<file path="src/rtl/ulx3s_pll_lock_supervisor.sv">
// rtl/ulx3s_pll_lock_supervisor.sv - ECP5 EHXPLLL reset/lock supervisor with staggered downstream reset release
// Optional RUN-state lock-loss glitch filter enabled by defining ULX3S_PLL_SUP_GLITCH_FILTER_EN.
module ulx3s_pll_lock_supervisor #(
  parameter int NUM_RST            = 2,
  parameter int PLL_RST_CYCLES     = 8,
  parameter int LOCK_STABLE_CYCLES = 1024,
  parameter int STAGGER_CYCLES     = 16,
  parameter int RELOCK_TIMEOUT     = 65536,
  parameter int GLITCH_CYCLES      = 4
) (
  input  logic               clock,
  input  logic               reset,
  input  logic               pll_locked_in,
  output logic               pll_rst,
  output logic [NUM_RST-1:0] rst_out,
  output logic               ready,
  output logic [7:0]         relock_count,
  output logic               timeout_err
);

  function automatic int max2(input int a, input int b);
    return (a > b) ? a : b;
  endfunction

  localparam int RELEASE_SPAN = (NUM_RST - 1) * STAGGER_CYCLES;
  localparam int MAX_TERM = max2(max2(max2(PLL_RST_CYCLES, LOCK_STABLE_CYCLES),
                                      max2(RELOCK_TIMEOUT, RELEASE_SPAN)), GLITCH_CYCLES);
  localparam int CW = $clog2(MAX_TERM) + 1;

  typedef logic [CW-1:0] cnt_t;

  localparam cnt_t RST_LAST     = cnt_t'(PLL_RST_CYCLES - 1);
  localparam cnt_t WAIT_LAST    = cnt_t'(RELOCK_TIMEOUT - 1);
  localparam cnt_t STABLE_LAST  = cnt_t'(LOCK_STABLE_CYCLES - 1);
  // A single reset output still spends one cycle in RELEASE before RUN.
  localparam cnt_t RELEASE_LAST = cnt_t'((NUM_RST == 1) ? 0 : RELEASE_SPAN - 1);
`ifdef ULX3S_PLL_SUP_GLITCH_FILTER_EN
  localparam cnt_t GLITCH_LAST  = cnt_t'(GLITCH_CYCLES - 1);
`endif

  typedef enum logic [2:0] {
    PLL_RESET = 3'd0,
    WAIT_LOCK = 3'd1,
    STABLE    = 3'd2,
    RELEASE   = 3'd3,
    RUN       = 3'd4
  } state_t;

  logic [1:0]         sync_q;
  logic               locked_s;
  state_t             state;
  state_t             state_n;
  cnt_t               cnt;
  cnt_t               cnt_n;
  cnt_t               cnt_inc;
  logic               lock_lost;
  logic               wait_expired;
  logic               pll_rst_n;
  logic               ready_n;
  logic               timeout_n;
  logic [NUM_RST-1:0] rst_out_n;
  logic [7:0]         relock_n;

  assign locked_s = sync_q[1];
  assign cnt_inc  = (cnt == '1) ? cnt : cnt + cnt_t'(1);

  always_ff @(posedge clock) begin
    if (reset) begin
      sync_q <= '0;
    end else begin
      sync_q <= {sync_q[0], pll_locked_in};
    end
  end

  always_ff @(posedge clock) begin
    if (reset) begin
      state <= PLL_RESET;
      cnt   <= '0;
    end else begin
      state <= state_n;
      cnt   <= cnt_n;
    end
  end

  always_comb begin
    state_n      = state;
    cnt_n        = cnt_inc;
    lock_lost    = 1'b0;
    wait_expired = 1'b0;
    unique case (state)
      PLL_RESET: begin
        if (cnt == RST_LAST) begin
          state_n = WAIT_LOCK;
          cnt_n   = '0;
        end
      end
      WAIT_LOCK: begin
        // Lock takes priority over a timeout expiring in the same cycle.
        if (locked_s) begin
          state_n = STABLE;
          cnt_n   = '0;
        end else if (cnt == WAIT_LAST) begin
          state_n      = PLL_RESET;
          cnt_n        = '0;
          wait_expired = 1'b1;
        end
      end
      STABLE: begin
        if (!locked_s) begin
          state_n = WAIT_LOCK;
          cnt_n   = '0;
        end else if (cnt == STABLE_LAST) begin
          state_n = RELEASE;
          cnt_n   = '0;
        end
      end
      RELEASE: begin
        if (!locked_s) begin
          state_n   = PLL_RESET;
          cnt_n     = '0;
          lock_lost = 1'b1;
        end else if (cnt == RELEASE_LAST) begin
          state_n = RUN;
          cnt_n   = '0;
        end
      end
      RUN: begin
`ifdef ULX3S_PLL_SUP_GLITCH_FILTER_EN
        // In RUN the counter tracks consecutive cycles of lost lock.
        if (!locked_s) begin
          if (cnt == GLITCH_LAST) begin
            state_n   = PLL_RESET;
            cnt_n     = '0;
            lock_lost = 1'b1;
          end
        end else begin
          cnt_n = '0;
        end
`else
        cnt_n = '0;
        if (!locked_s) begin
          state_n   = PLL_RESET;
          lock_lost = 1'b1;
        end
`endif
      end
      default: begin
        state_n = PLL_RESET;
        cnt_n   = '0;
      end
    endcase
  end

  always_comb begin
    pll_rst_n = (state_n == PLL_RESET);
    ready_n   = (state_n == RUN);
    rst_out_n = '1;
    for (int i = 0; i < NUM_RST; i++) begin
      rst_out_n[i] = !((state_n == RUN) ||
                       ((state_n == RELEASE) && (cnt_n >= cnt_t'(i * STAGGER_CYCLES))));
    end
    relock_n  = (lock_lost && (relock_count != 8'hFF)) ? relock_count + 8'd1 : relock_count;
    timeout_n = timeout_err | wait_expired;
  end

  always_ff @(posedge clock) begin
    if (reset) begin
      pll_rst      <= 1'b1;
      rst_out      <= '1;
      ready        <= 1'b0;
      relock_count <= 8'd0;
      timeout_err  <= 1'b0;
    end else begin
      pll_rst      <= pll_rst_n;
      rst_out      <= rst_out_n;
      ready        <= ready_n;
      relock_count <= relock_n;
      timeout_err  <= timeout_n;
    end
  end

endmodule

</file>
<file path="config.mk">
export PLATFORM = asap7
export DESIGN_NAME = ulx3s_pll_lock_supervisor
export DESIGN_NICKNAME = d
export VERILOG_FILES = /design/src/rtl/ulx3s_pll_lock_supervisor.sv
export SDC_FILE = /design/constraint.sdc
export NUM_CORES = 1
export LEC_CHECK = 0
export ABC_CLOCK_PERIOD_IN_PS = 360
export BUFFER_PORTS_ARGS = -buffer_cell BUFx3_ASAP7_75t_R
export CAP_MARGIN = 40
export CORE_MARGIN = 1
export CORE_UTILIZATION = 49
export CORNER = TC
export DETAILED_ROUTE_END_ITERATION = 12
export PLACE_DENSITY = 0.7
export SLEW_MARGIN = 20
export SYNTH_ARGS = -nofsm -noshare
export SYNTH_HDL_FRONTEND = slang
export SYNTH_SLANG_ARGS = --single-unit
</file>
<file path="constraint.sdc">
# times in ps, capacitances in fF
create_clock -name clock -period 360 [get_ports clock]
set_input_delay 36 -clock clock [delete_from_list [all_inputs] [get_ports clock]]
set_output_delay 36 -clock clock [all_outputs]
set_load 10 [all_outputs]
</file>
==> run_results.csv <==
group,metric,value,unit
timing,setup_total_negative_slack,0,ps
critical_path,critPathMaxFanout,8,
final_layout,syn_to_final_growth,16.82,%
final_layout,mostFrequentLayoutCell,"DFFHQNx1_ASAP7_75t_R",
timing,max_slew_margin,0.6654,
timing,clock_skew,4.705,ps
job,drv.max_cap_violation_count,0,
detailed_routing,detailroute.via_count,2088,
outcome,outcome,"finished clean",
detailed_routing,drt_iter0_markers,23,
die,fp.dieW,9.698,um
die,core,57.97,um^2
timing,timing.final.hold_violations,0,
power,power_leakage,35.77,nW
clock_tree,worstSkewPairLatency,53,ps
timing,rsz0062_at_grt,"false",
clock_tree,cts_tree,"built",
global_route,grt_start_max_net_pins,15,
final_layout,seq_area,9.914,um^2
power,power_density,6952,nW/um^2
clock_tree,cts-root-to-sink-buffers,2,
clock_tree,cts.hold.buffers_added,2,
die,die_h,9.698,um
final_layout,layout_common_cells,"DFFHQNx1_ASAP7_75t_R (34), BUFx3_ASAP7_75t_R (33), INVx1_ASAP7_75t_R (30)",
final_layout,final_layout_size_suffix_gt1_frac,0.3678,
critical_path,cp-start-kind,"flop",
timing,slew_violations,0,
critical_path,worst_path_dominant_cell_family,"simple AND/OR/NAND/NOR gates",
synth,syn_area,29.04,um^2
critical_path,timing_worst_setup_path_type,"flop to flop",
synth,yosysTopAreaCellShare,0.3414,
clock_tree,cts_post_setup_buffers_inserted,0,
critical_path,cp.buffers_inverters,1,
clock_tree,clock_sinks,34,
placed_design,place_hpwl,404.4,um
global_route,wire_length_of_the_first_global_routing_pass,874,um
detailed_routing,drcViolationCount,0,
power,vdd_drop_max,0.002496,V
timing,setup_violations,0,
global_route,grt_pass1_vias,1964,
critical_path,timing.critical_path.cells,"OR4x2 > OR5x1 > AND2x2 > OR4x1 > BUFx3 > OAI21x1 > AO32x1",
synth,synthCells,227,
synth,synth.yosys.seq_area_share,0.3414,
placed_design,port_buffers,15,
critical_path,cp.required,400,ps
synth,synth.net_count,230,
detailed_routing,postRouteWirelength,524,um
synth,synth_top_cell_by_area,"DFFHQNx1_ASAP7_75t_R",
die,start_util,0.5010,
final_layout,nFillCells,335,
synth,postSynthRegisterBits,34,
clock_tree,ctsResizeCount,0,
clock_tree,clk_root_buffer_cell,"BUFx2_ASAP7_75t_R",
final_layout,antennaDiodeCount,0,
die,io-pin-count,16,
synth,post_synth.cell_area_avg,0.1279,um^2
critical_path,max_stage_delay,67,ps
clock_tree,clkTransAtPathRegs,35,ps
hold_path,worstHoldStart,"pll_locked_in",
timing,layout_min_cycle_time,333.9,ps
critical_path,critPathArrivalTime,374,ps
detailed_routing,viasPerCell,6.587,
synth,post_synth_num_cell_types,36,
detailed_routing,drt_pass1_iterations,2,
detailed_routing,drt.antenna.violating_nets,0,
clock_tree,htreeDepth,2,
clock_tree,cts_inserted_buffers,5,
timing,max_freq,2995,MHz
global_route,gr-usage-all-layers,0.07018,
synth,post_synth_main_area_contributors,"DFFHQNx1_ASAP7_75t_R (34%), AND3x1_ASAP7_75t_R (5.1%), AND2x2_ASAP7_75t_R (4.8%), INVx1_ASAP7_75t_R (4.5%), NAND2x1_ASAP7_75t_R (4.5%)",
die,placementRows,28,
synth,synth-warning-count,1,
timing,tightest_slew,107.1,ps
hold_path,worst_hold_path_type,"input port to flop",
detailed_routing,avgRoutedWirePerCell,1.653,um
critical_path,rr_startpoint,"cnt[0]$_SDFF_PP0_",
critical_path,critical-path-slowest-cell,"DFFHQNx1_ASAP7_75t_R",
placed_design,gp_congestion,0.5288,
timing,fin_crit_sh,0.9275,
die,design.die.area,94.05,um^2
final_layout,final_core_util,0.5853,
critical_path,critical_path.startpoint,"cnt[0]$_SDFF_PP0_",
final_layout,multi_input_area,16.72,um^2
global_route,overflow_after_grt,0,
final_layout,design.final.nets,263,
critical_path,crit_path_end_kind,"flop",
-- cell usage after synthesis, drive strengths merged --
library cell,number
XNOR2,5
OR4,12
OAI21,7
AO32,3
OA211,8
XOR2,3
AO211,1
OR3,9
AND2,17
OAI22,1
NOR3,4
AND5,1
DFFHQN,34
NAND2,15
BUF,9
OA21,4
AOI221,1
AND3,17
AO31,2
OR5,2
AOI21,3
NOR2,12
AO21,5
AOI22,1
OR2,7
AND4,10
OA31,3
OA221,1
INV,30
-- area by class of cell --
type                            count  share of cell area
Sequential cell                    34              0.2922
Multi-Input combinational cell    154              0.4929
Timing Repair Buffer               35             0.08939
Clock buffer                        7             0.03653
Clock inverter                      1            0.002149
Tap cell                           56             0.04813
Inverter                           30             0.03868
-- metal layers --
layer | up-vias | track usage | wire length (um)
M7 | - | 0 | 0
M6 | 0 | 0 | 0
M5 | 0 | 0.01847 | 11
M4 | 19 | 0.01687 | 35
M3 | 92 | 0.1448 | 263
M2 | 1121 | 0.1591 | 213
M1 | 856 | - | -
-- power by group --
group | internal [mW] | leakage [nW] | switching [mW] | total [mW]
sequential | 0.112 | 7.45 | 0.000914 | 0.113
combinational | 0.00522 | 26.5 | 0.00554 | 0.0108
clock | 0.0702 | 1.85 | 0.0415 | 0.112
-- through the flow --
stage	setup WS (ps)	hold slack, ps	cells	instance area, um^2	total power, mW
5_1_grt	19.32	6.686	317	33.93	0.2404
3_5_place_dp	31.88	50.32	307	32.47	0.1289
6_report	26.11	10.78	317	33.93	0.2359
3_3_place_gp	36.53	48.98	307	32.47	0.1288
2_1_floorplan	25.18	42.05	227	29.04	0.1268
4_1_cts	27.91	9.249	317	33.93	0.2370
-- logic make-up after synthesis --
logic type,synth area share
and+or+nand+nor,0.3464
AOI/OAI and AO/OA,0.1852
buffers and inverters,0.08283
DFF,0.3414
xor gates and xnor gates,0.04418
-- tightest hold or removal path, stage by stage --
cell	delay, ps
BUFx2_ASAP7_75t_R	15
BUFx3_ASAP7_75t_R	15
AND2x2_ASAP7_75t_R	17
-- registers in the layout, indices dropped and copies added (netlist names) --
name          cells
cnt              17
pll_rst           1
relock_count      8
rst_out           2
state             3
sync_q            2
timeout_err       1
-- final timing paths --
kind	to	slack (ps)	cells after the start
min reg2reg	sync_q[1]$_SDFF_PP0_	49	1
max	rst_out[1]$_SDFF_PP1_	26	7
min	sync_q[0]$_SDFF_PP0_	11	3
max reg2reg	rst_out[1]$_SDFF_PP1_	26	7
Note: power is estimated with default switching activity, not from simulation.
